## src/rtl/crc_ctrl_pkg.sv

```systemverilog
// rtl/crc_ctrl_pkg.sv - shared types and helpers for the CRC sequencer
package crc_ctrl_pkg;

    typedef enum logic [1:0] {
        IDLE  = 2'd0,
        RUN   = 2'd1,
        SHIFT = 2'd2,
        DONE  = 2'd3
    } crc_state_t;

    // Number of WCODE-bit chunks folded per WDATA-bit word.
    function automatic int calc_nchunk(input int wdata, input int wcode);
        return wdata / wcode;
    endfunction

    // Counter width for 0..nchunk-1, never narrower than one bit.
    function automatic int calc_cnt_w(input int nchunk);
        return (nchunk > 1) ? $clog2(nchunk) : 1;
    endfunction

endpackage

```

## src/rtl/crc_step.sv

```systemverilog
// rtl/crc_step.sv - combinational fold of one WCODE-bit chunk into a CRC remainder
//
// Ports:
//   crc      in   WPOLY-1  current remainder
//   poly     in   WPOLY    generator polynomial including its MSB
//   chunk    in   WCODE    data chunk, folded MSB-first
//   crc_next out  WPOLY-1  (crc*x^WCODE xor chunk*x^(WPOLY-1)) mod poly
module crc_step #(
    parameter int WCODE = 4,
    parameter int WPOLY = 9
) (
    input  logic [WPOLY-2:0] crc,
    input  logic [WPOLY-1:0] poly,
    input  logic [WCODE-1:0] chunk,
    output logic [WPOLY-2:0] crc_next
);

    logic [WPOLY-2:0] rem;
    logic [WPOLY-1:0] ext;

    always_comb begin
        rem = crc;
        ext = '0;
        for (int i = WCODE - 1; i >= 0; i--) begin
            // Shift into the full polynomial width; the bit that falls off the
            // top, combined with the incoming data bit, decides the reduction.
            // With a proper poly (MSB set) the top bit of ext clears to zero.
            ext = {rem, 1'b0};
            ext = ext ^ (poly & {WPOLY{ext[WPOLY-1] ^ chunk[i]}});
            rem = ext[WPOLY-2:0];
        end
        crc_next = rem;
    end

endmodule

```

## src/rtl/crc_seq_ctrl.sv

```systemverilog
// rtl/crc_seq_ctrl.sv - valid/ready sequencer running a chunked CRC over a word stream
//
// Optional feature macro: CRC_CHECK_EN (adds i_crc_exp / o_crc_err compare).
//
// Ports:
//   i_clk, i_rstn      clock (rising edge), synchronous active-low reset
//   i_start            begin a new frame: latch i_poly, load CRC_INIT (aborts any frame)
//   i_poly             generator polynomial including MSB
//   i_data/i_valid     word input; i_last marks the final word of the frame
//   o_ready            word accepted on cycles with i_valid & o_ready
//   o_busy             frame in progress
//   o_done             one-cycle pulse when o_crc is final
//   o_crc              running / final remainder
//   i_crc_exp          expected CRC (CRC_CHECK_EN only)
//   o_crc_err          final CRC mismatch, held until i_start (CRC_CHECK_EN only)
module crc_seq_ctrl
    import crc_ctrl_pkg::*;
#(
    parameter int               WDATA    = 8,
    parameter int               WCODE    = 4,
    parameter int               WPOLY    = 9,
    parameter logic [WPOLY-2:0] CRC_INIT = '0
) (
    input  logic             i_clk,
    input  logic             i_rstn,
    input  logic             i_start,
    input  logic [WPOLY-1:0] i_poly,
    input  logic [WDATA-1:0] i_data,
    input  logic             i_valid,
    input  logic             i_last,
    output logic             o_ready,
    output logic             o_busy,
    output logic             o_done,
    output logic [WPOLY-2:0] o_crc
`ifdef CRC_CHECK_EN
    ,
    input  logic [WPOLY-2:0] i_crc_exp,
    output logic             o_crc_err
`endif
);

    localparam int NCHUNK = calc_nchunk(WDATA, WCODE);
    localparam int CNT_W  = calc_cnt_w(NCHUNK);
    localparam logic [CNT_W-1:0] CNT_LAST = CNT_W'(NCHUNK - 1);

    crc_state_t       state, state_next;
    logic [CNT_W-1:0] cnt;
    logic [WDATA-1:0] word_q;
    logic             last_q;
    logic [WPOLY-1:0] poly_q;
    logic [WPOLY-2:0] crc_q, crc_next;
    logic             load, accept, shift_en;

    crc_step #(
        .WCODE(WCODE),
        .WPOLY(WPOLY)
    ) u_step (
        .crc     (crc_q),
        .poly    (poly_q),
        .chunk   (word_q[WDATA-1 -: WCODE]),
        .crc_next(crc_next)
    );

    always_ff @(posedge i_clk) begin
        if (!i_rstn) state <= IDLE;
        else         state <= state_next;
    end

    always_comb begin
        state_next = state;
        load       = 1'b0;
        accept     = 1'b0;
        shift_en   = 1'b0;
        // i_start takes priority everywhere, so a word offered alongside it is dropped.
        if (i_start) begin
            load       = 1'b1;
            state_next = RUN;
        end else begin
            case (state)
                IDLE:  state_next = IDLE;
                RUN: begin
                    if (i_valid) begin
                        accept     = 1'b1;
                        state_next = SHIFT;
                    end
                end
                SHIFT: begin
                    shift_en = 1'b1;
                    if (cnt == CNT_LAST) state_next = last_q ? DONE : RUN;
                end
                DONE:  state_next = IDLE;
                default: state_next = IDLE;
            endcase
        end
    end

    always_ff @(posedge i_clk) begin
        if (!i_rstn) begin
            cnt    <= '0;
            word_q <= '0;
            last_q <= 1'b0;
            poly_q <= '0;
            crc_q  <= '0;
        end else begin
            if (load) begin
                crc_q  <= CRC_INIT;
                poly_q <= i_poly;
                cnt    <= '0;
            end
            if (accept) begin
                word_q <= i_data;
                last_q <= i_last;
                cnt    <= '0;
            end
            if (shift_en) begin
                crc_q  <= crc_next;
                // Next chunk is always taken from the top of the word register.
                word_q <= word_q << WCODE;
                cnt    <= (cnt == CNT_LAST) ? '0 : cnt + 1'b1;
            end
        end
    end

`ifdef CRC_CHECK_EN
    logic crc_err_q;

    always_ff @(posedge i_clk) begin
        if (!i_rstn)             crc_err_q <= 1'b0;
        else if (load)           crc_err_q <= 1'b0;
        else if (state == DONE)  crc_err_q <= (crc_q != i_crc_exp);
    end

    assign o_crc_err = crc_err_q;
`endif

    assign o_ready = (state == RUN);
    assign o_busy  = (state != IDLE);
    assign o_done  = (state == DONE);
    assign o_crc   = crc_q;

endmodule

```

## config.mk

```make
export PLATFORM = asap7
export DESIGN_NAME = crc_seq_ctrl
export DESIGN_NICKNAME = d
export VERILOG_FILES = /design/src/rtl/crc_ctrl_pkg.sv /design/src/rtl/crc_step.sv /design/src/rtl/crc_seq_ctrl.sv
export SDC_FILE = /design/constraint.sdc
export NUM_CORES = 1
export LEC_CHECK = 0
export BUFFER_PORTS_ARGS = -buffer_cell BUFx2_ASAP7_75t_R
export CAP_MARGIN = 20
export CORE_MARGIN = 2
export CORE_UTILIZATION = 48
export CORNER = BC
export DETAILED_ROUTE_END_ITERATION = 10
export PLACE_DENSITY = 0.69
export SYNTH_ARGS = -nofsm -noshare
export SYNTH_HDL_FRONTEND = slang
export SYNTH_SLANG_ARGS = --single-unit
```

## constraint.sdc

```tcl
# times in ps, capacitances in fF
create_clock -name i_clk -period 340 [get_ports i_clk]
set_clock_uncertainty 15 [all_clocks]
set_input_delay 51 -clock i_clk [delete_from_list [all_inputs] [get_ports i_clk]]
set_output_delay 51 -clock i_clk [all_outputs]
set_load 5 [all_outputs]
```

; ---- Yosys cells after proc, flatten, opt, wreduce, memory -nomap -nowiden
; Index checks and enable logic that the tools add are counted.
[word_totals]
register_bits = 28
elab_cells = 58
in_bits = 22
output_inout_bits = 11
[classes]
reduce_logical = 10
mux = 19
n_bitwise = 13
add_sub_neg = 1
eq_ne = 7
[ops]
columns = cell, count
row1 = $and 8x8->8, 4
row2 = $mux 8, 4
row3 = $xor 8x8->8, 4
row4 = $mux 1, 11
row5 = $mux 2, 3
row6 = $ne 3x3->1 const B, 2
row7 = $pmux 2 s3, 1
row8 = $reduce_bool 2->1, 3
row9 = $reduce_or 2->1, 3
row10 = $eq 2x2->1 const B, 2
row11 = $ne 2x2->1 const B, 2
row12 = $reduce_and 2->1, 2
row13 = $xor 1x1->1, 4
row14 = $reduce_bool 3->1, 1
row15 = $eq 2x1->1 const B, 1
row16 = $logic_not 2->1, 1
row17 = $add 1x1->1 const B, 1
row18 = $not 1->1, 1

; ---- Logic depth before layout (Yosys ltp)
; Gate-level depths: netlist of run 1.
[logic_depth]
depth_word = 13
mapped_depth = 9
ltp_nobuf = 7

; ---- By module
; A second synthesis of run 1 with hierarchy kept.
[unflattened]
hier_cells = 216
hier_area_um2 = 27.687
[modules_own_cells]
columns = module, cells_per_inst, area_each_um2, instances, seq_area_each_um2
row1 = crc_seq_ctrl, 133, 17.788, 1, 8.456
row2 = crc_step, 83, 9.900, 1, 0.000

; ---- Least setup slack after synthesis of run 1
; OpenSTA, ideal clock, no wires.
[synth_path]
kind = flip-flop to flip-flop
startpoint = register crc_q[7] (netlist: o_crc[7])
endpoint = register crc_q[3] (netlist: o_crc[3])
path_slack_ps = 89.1
t_required_ps = 312.7
path_buffers = 2
synth_period_minus_slack_ps = 250.9
arrival_ps = 223.6
stages_incl_launch_ff = 10
setup_time_ps = 12.3
cell_sequence = DFFHQNx1 > XNOR2x1 > BUFx6f > OA21x2 > BUFx6f > OR4x1 > AO31x2 > OA211x2 > XOR2x1 > OAI22x1
[synth_via]
elab_chain_cells = 13
[synth_rtl]
columns = item, line
row1 = start: declaration, crc_seq_ctrl.sv:51  ; logic [WPOLY-2:0] crc_q, crc_next;
row2 = start signal: assignment, crc_seq_ctrl.sv:116  ; crc_q <= crc_next;
row3 = $xor 1x1->1 (*), crc_step.sv:29  ; ext = ext ^ (poly & {WPOLY{ext[WPOLY-1] ^ chunk[i]}});
row4 = $and 8x8->8 (*), crc_step.sv:29
row5 = $xor 8x8->8 (*), crc_step.sv:29
row6 = $xor 1x1->1, crc_step.sv:29
row7 = $and 8x8->8, crc_step.sv:29
row8 = $xor 8x8->8 (*), crc_step.sv:29
row9 = $xor 1x1->1, crc_step.sv:29
row10 = $and 8x8->8, crc_step.sv:29
row11 = $xor 8x8->8 (*), crc_step.sv:29
row12 = $xor 1x1->1, crc_step.sv:29
row13 = $and 8x8->8, crc_step.sv:29
row14 = $xor 8x8->8 (*), crc_step.sv:29
row15 = $mux 8 (*), crc_seq_ctrl.sv:115  ; if (shift_en) begin
; Every way passes the cells marked *; elsewhere a longest branch is shown, timed or not.
; A chain may end at the register's enable or synchronous reset.

; ---- Final worst setup path of run 1
[layout_path]
startpoint = register crc_q[7] (netlist: o_crc[7])
endpoint = register crc_q[4] (netlist: o_crc[4])
; Same word-level chain as after synthesis.

==> results.sh, run 1 <==
export IMPL_worstReg2RegEnd="o_crc[4]"
export IMPL_hpwl_um=601
export IMPL_fin_ws_ps=42.4
export IMPL_status="completed"
export IMPL_fin_crit_sh_pct=87.5
export IMPL_syn_area_um2=38.8
export IMPL_diodes=0
export IMPL_cts_hold_buffers=0
export IMPL_num_rows=32
export IMPL_hp_start="i_poly[7]"
export IMPL_reg2reg_slack_ps=42
export IMPL_use_m2_pct=13.5
export IMPL_cts_max_path_buffers=2
export IMPL_gr_max_usage_layer="M2"
export IMPL_first_global_vias=2642
export IMPL_ys_seq_area_share_pct=21.0
export IMPL_synthesis_nets=337
export IMPL_end_kind="register"
export IMPL_yosysWarnings=1
export IMPL_hp_class="input pin to register"
export IMPL_clk_latency_ps=39
export IMPL_final_nets=347
export IMPL_cts_buffers=3
export IMPL_power_density_nw_per_um2=6320
export IMPL_r2r_start="o_crc[7]"
export IMPL_cp_slowest_cell="AND3x1"
export IMPL_maxSlewHeadroom_pct=67.4
export IMPL_min_path_cells=2
export IMPL_cts_resized=0
export IMPL_initial_core_util_pct=50.4
export IMPL_final_max_slew_viol_count=0
export IMPL_period_minus_slack_ps=298
export IMPL_placed_area_um2=40.1
export IMPL_required_ps=351
export IMPL_cts_sinks=28
export IMPL_clk_pin_slew_ps=34
export IMPL_path_class="register to register"
export IMPL_crit_family="simple AND/OR/NAND/NOR gates"
export IMPL_fill_cells=441
export IMPL_ant_nets=0
export IMPL_yosysMostFrequentCell="NAND2x1"
export IMPL_path_cells="XOR2x2, AND3x1, OR5x1, AND4x1, AOI211x1, XOR2x1, OAI22x1"
export IMPL_rsz0062_at_grt="no"
export IMPL_core_area_um2=77.0
export IMPL_synth_top_cells_by_area="DFFHQNx1 21%, NAND2x1 7.0%, OA211x2 5.7%"
export IMPL_floorplan_die_height_um=13.0
export IMPL_grtUsagem3_pct=11.0
export IMPL_grt_use_m4_pct=1.95
export IMPL_fmax_mhz=3360
export IMPL_drt_wl_total_um=806
export IMPL_dr_pass1_iters=4
export IMPL_dieArea_um2=169
export IMPL_maxCapViolCount=0
export IMPL_synth_seq_cells=28
export IMPL_synth_area_per_cell_um2=0.123
export IMPL_irDropWorstVdd_mv=2.22
export IMPL_critPathMaxStageDelay_ps=59
export IMPL_place_gp_congestion=0.558
export IMPL_finalSetupViolCount=0
export IMPL_htreeDepth=1
export IMPL_grt_ovfl_total=0
export IMPL_cp_start_kind="register"
export IMPL_postCtsSetupBuffers=0
export IMPL_port_buffers=31
export IMPL_tightest_slew_ps=104
export IMPL_synthToLayoutAreaGrowth_pct=3.95
export IMPL_crit_arrival_ps=308
export IMPL_ys_types=43
export IMPL_netlist_area_leader_share_pct=21.0
export IMPL_drcViolationCount=0
export IMPL_dieWidth_um=13.0
export IMPL_setup_tns_final_ps=0
export IMPL_synth_main_ff_cell="DFFHQNx1"
export IMPL_dp_cells=384
export IMPL_io_pins=33
export IMPL_avgRoutedWirePerCell_um=2.08
export IMPL_yosysTopAreaCell="DFFHQNx1"
export IMPL_vias=2986
export IMPL_grt_start_max_net_pins=22
export IMPL_drive_gt1_share_pct=36.8
export IMPL_hold_violations=0
export IMPL_grt_pass1_wl_um=1290
export IMPL_grtUsageTotal_pct=5.68
export IMPL_p_leak_nw=26.4
export IMPL_synthArstFlopShare_pct=0
export IMPL_final_cells=387
export IMPL_cts_root_buf="BUFx2"
export IMPL_synth_common_cells="31 x NAND2x1, 28 x DFFHQNx1, 24 x INVx1"
export IMPL_critical_path_buf_inv_count=0
export IMPL_pre_cts_ws_ps=51.8
export IMPL_reg2reg_depth=7
export IMPL_critPathMaxFanout=19
export IMPL_cts_tree="built"
export IMPL_via_per_inst=7.72
export IMPL_fin_area_um2=40.3
export IMPL_synth_cells=315
export IMPL_drt_initial_drc_count=50
export IMPL_hold_end="poly_q[7]"
==> registers in the layout (all words and copies together), names as in the netlist <==
name	flops
state	2
cnt	1
poly_q	8
word_q	8
o_crc	8
last_q	1
==> power by group <==
group	switching, W	total [W]	internal, W	leakage [nW]
clock network	0.0000358	0.0000480	0.0000122	0.130
registers	0.00000948	0.000138	0.000129	4.57
logic	0.0000370	0.0000687	0.0000316	21.7
==> layer usage <==
layer | wire, µm | up-vias | share of wire, %
M1 | - | 1167 | -
M2 | 311 | 1607 | 39
M3 | 380 | 181 | 47
M4 | 78 | 31 | 9.7
M5 | 35 | 0 | 4.3
M6 | 0 | 0 | 0
M7 | 0 | - | 0
==> worst max path at each step <==
stage,from,end,slack [ps],cells after the start
after CTS,o_crc[7],o_crc[3],45,7
after floorplan,o_crc[7],o_crc[3],89,9
after global placement,o_crc[7],o_crc[5],52,7
after detailed placement,o_crc[7],o_crc[3],52,7
after global routing,word_q[7],o_crc[4],37,7
final,o_crc[7],o_crc[4],42,7
==> logic make-up (layout without fill, tap and decap cells) <==
family                    Yosys count  in the layout  share of synthesized area (%)
xor gates and xnor gates           20             20                           8.53
and+or+nand+nor                   117            117                           29.3
buffers and inverters              56             64                           11.2
AOI/OAI and AO/OA                  94             94                           29.9
DFF                                28             28                           21.0
==> placed cells by master, fill, tap and decap left out, types with 6 or more instances in the layout <==
| cell type | netlist | routed |
|---|---|---|
| BUFx2 | 15 | 34 |
| NAND2x1 | 31 | 31 |
| DFFHQNx1 | 28 | 28 |
| INVx1 | 24 | 24 |
| OA211x2 | 19 | 19 |
| AO21x1 | 17 | 17 |
| OA21x2 | 13 | 13 |
| AO32x1 | 12 | 12 |
| XNOR2x2 | 11 | 11 |
| OR5x1 | 11 | 11 |
| AND2x2 | 10 | 10 |
| AND4x1 | 10 | 10 |
| OR3x1 | 9 | 9 |
| NOR2x1 | 8 | 8 |
| AND3x1 | 8 | 8 |
| OR2x2 | 7 | 7 |
| OAI21x1 | 6 | 6 |
| OAI22x1 | 6 | 6 |
==> metrics by stage <==
step | utilization, % | hold slack [ps] | total power (W)
6_report | 52.4 | 14.3 | 0.000255
3_3_place_gp | 52.1 | 20.7 | 0.000211
2_1_floorplan | - | 19.4 | 0.000206
4_1_cts | 52.4 | 15.2 | 0.000255
5_1_grt | 52.4 | 12.7 | 0.000262
3_5_place_dp | 52.1 | 20.8 | 0.000211
==> final cells by class <==
cell class | count | area [µm²] | area share [%]
timing repair buffer | 36 | 2.70 | 6.69
clock buffer | 3 | 0.219 | 0.542
inverter | 25 | 1.11 | 2.75
sequential | 28 | 8.16 | 20.2
tap | 64 | 1.87 | 4.63
multi-input combinational | 231 | 26.3 | 65.1
Power figures use the tool's default switching activity.
==> run 2: changes to the inputs <==
--- a/config.mk
+++ b/config.mk
@@ -11,7 +11,10 @@
 export CORE_UTILIZATION = 48
 export CORNER = BC
 export DETAILED_ROUTE_END_ITERATION = 10
+export MAX_ROUTING_LAYER = M5
 export PLACE_DENSITY = 0.69
+export SETUP_SLACK_MARGIN = 10.0
+export SLEW_MARGIN = 20
 export SYNTH_ARGS = -nofsm -noshare
 export SYNTH_HDL_FRONTEND = slang
 export SYNTH_SLANG_ARGS = --single-unit
==> results.sh, run 2 (synthesis results as in run 1) <==
export IMPL_status="completed"
export IMPL_clk_pin_slew_ps=33
export IMPL_layout_common_cells="34 x BUFx2, 31 x NAND2x1, 28 x DFFHQNx1"
export IMPL_avgRoutedWirePerCell_um=2.11
export IMPL_drt_initial_drc_count=119
export IMPL_hp_class="input pin to register"
export IMPL_power_density_nw_per_um2=6310
export IMPL_p_int_w=0.000172
export IMPL_p_sw_share_pct=32.2
export IMPL_p_leak_nw=26.4
export IMPL_dieArea_um2=169
export IMPL_hpwl_um=599
export IMPL_diodes=0
export IMPL_irDropWorstVdd_mv=2.39
export IMPL_core_area_um2=77.0
export IMPL_port_buffers=31
export IMPL_postCtsSetupBuffers=0
export IMPL_maxSlewHeadroom_pct=67.8
export IMPL_final_nets=347
export IMPL_grt_pass1_wl_um=1280
export IMPL_first_global_vias=2721
export IMPL_r2r_start="word_q[7]"
export IMPL_place_gp_congestion=0.616
export IMPL_synthToLayoutAreaGrowth_pct=3.95
export IMPL_timing_hold_ws_ps=14.9
export IMPL_tightest_slew_ps=103
export IMPL_fin_util_pct=52.4
export IMPL_fmax_mhz=3350
export IMPL_cts_sinks=28
export IMPL_htreeDepth=1
export IMPL_fin_crit_sh_pct=87.7
export IMPL_startpoint="word_q[7]"
export IMPL_crit_arrival_ps=309
export IMPL_initial_core_util_pct=50.4
export IMPL_critPathMaxFanout=19
export IMPL_io_pins=33
export IMPL_clkPwrFrac_pct=18.7
export IMPL_hp_start="i_poly[7]"
export IMPL_cts_tree="built"
export IMPL_power_frac_comb_pct=26.9
export IMPL_drcViolationCount=0
export IMPL_cts_buffers=3
export IMPL_cp_start_kind="register"
export IMPL_required_ps=351
export IMPL_final_common_cell="BUFx2"
export IMPL_cts_max_path_buffers=2
export IMPL_path_class="register to register"
export IMPL_cts_hold_buffers=0
export IMPL_period_minus_slack_ps=298
export IMPL_grt_ovfl_total=0
export IMPL_end_kind="register"
export IMPL_ant_nets=0
export IMPL_num_rows=32
export IMPL_vias=3015
export IMPL_drt_wl_total_um=815
export IMPL_setup_tns_final_ps=0
export IMPL_floorplan_die_height_um=13.0
export IMPL_grt_start_max_net_pins=21
export IMPL_p_switching_w=0.0000820
export IMPL_final_max_slew_viol_count=0
export IMPL_dieWidth_um=13.0
export IMPL_finalSetupViolCount=0
export IMPL_rsz0062_at_grt="no"
export IMPL_grtUsageTotal_pct=7.38
export IMPL_dp_cells=384
export IMPL_p_seq_share_pct=54.3
export IMPL_clk_latency_ps=38
export IMPL_maxCapViolCount=0
export IMPL_hold_violations=0
export IMPL_via_per_inst=7.79
export IMPL_dr_pass1_iters=4
export IMPL_final_cells=387
export IMPL_cts_resized=0
export IMPL_drive_gt1_share_pct=36.8
export IMPL_cts_root_buf="BUFx2"
==> run 2: cell counts in the layout (fill, tap and decap cells not counted) <==
No cell type changed its count.
==> run 2: worst max-delay path, cell delays in order (launching register included) <==
cell	delay, ps
DFFHQNx1	52
XOR2x2	39
AND3x1	52
OR5x1	41
AND4x1	24
OR3x2	29
XOR2x1	19
OAI22x1	10
==> run 2: final timing paths <==
path                to  slack (ps)  cells past startpoint
max           o_crc[3]          42                      7
max reg2reg   o_crc[3]          42                      7
min          poly_q[7]          15                      2
min reg2reg   o_crc[2]          23                      1
==> run 2: area by class of cell <==
cell class / instances / area [µm²]
timing repair buffer: 36 / 2.70
multi-input combinational: 231 / 26.3
sequential: 28 / 8.16
clock buffer: 3 / 0.219
inverter: 25 / 1.11
fill: 425 / 36.7
tap: 64 / 1.87
==> run 2: power groups by stage <==
stage          Sequential [W]  Combinational (W)  Clock [W]
6_report             0.000138          0.0000685  0.0000477
5_1_grt              0.000139          0.0000713  0.0000516
4_1_cts              0.000138          0.0000683  0.0000485
3_5_place_dp         0.000143          0.0000681          0
3_3_place_gp         0.000143          0.0000678          0
2_1_floorplan        0.000136          0.0000701          0
==> run 2: metrics by stage <==
stage / power [W] / worst slack (ps) / cell area, µm²
floorplan: 0.000206 / 89.1 / 38.8
global placement: 0.000211 / 52.1 / 40.1
detailed placement: 0.000211 / 50.5 / 40.1
CTS: 0.000255 / 45.4 / 40.3
global route: 0.000262 / 33.3 / 40.3
finish: 0.000254 / 41.9 / 40.3
==> run 2: metal layers <==
| layer | track usage [%] | vias to the layer above | wire length, µm |
|---|---|---|---|
| M1 | - | 1168 | - |
| M2 | 12.9 | 1638 | 302 |
| M3 | 11.5 | 186 | 410 |
| M4 | 2.02 | 23 | 77 |
| M5 | 0.951 | 0 | 24 |
| M6 | - | 0 | 0 |
| M7 | - | - | 0 |
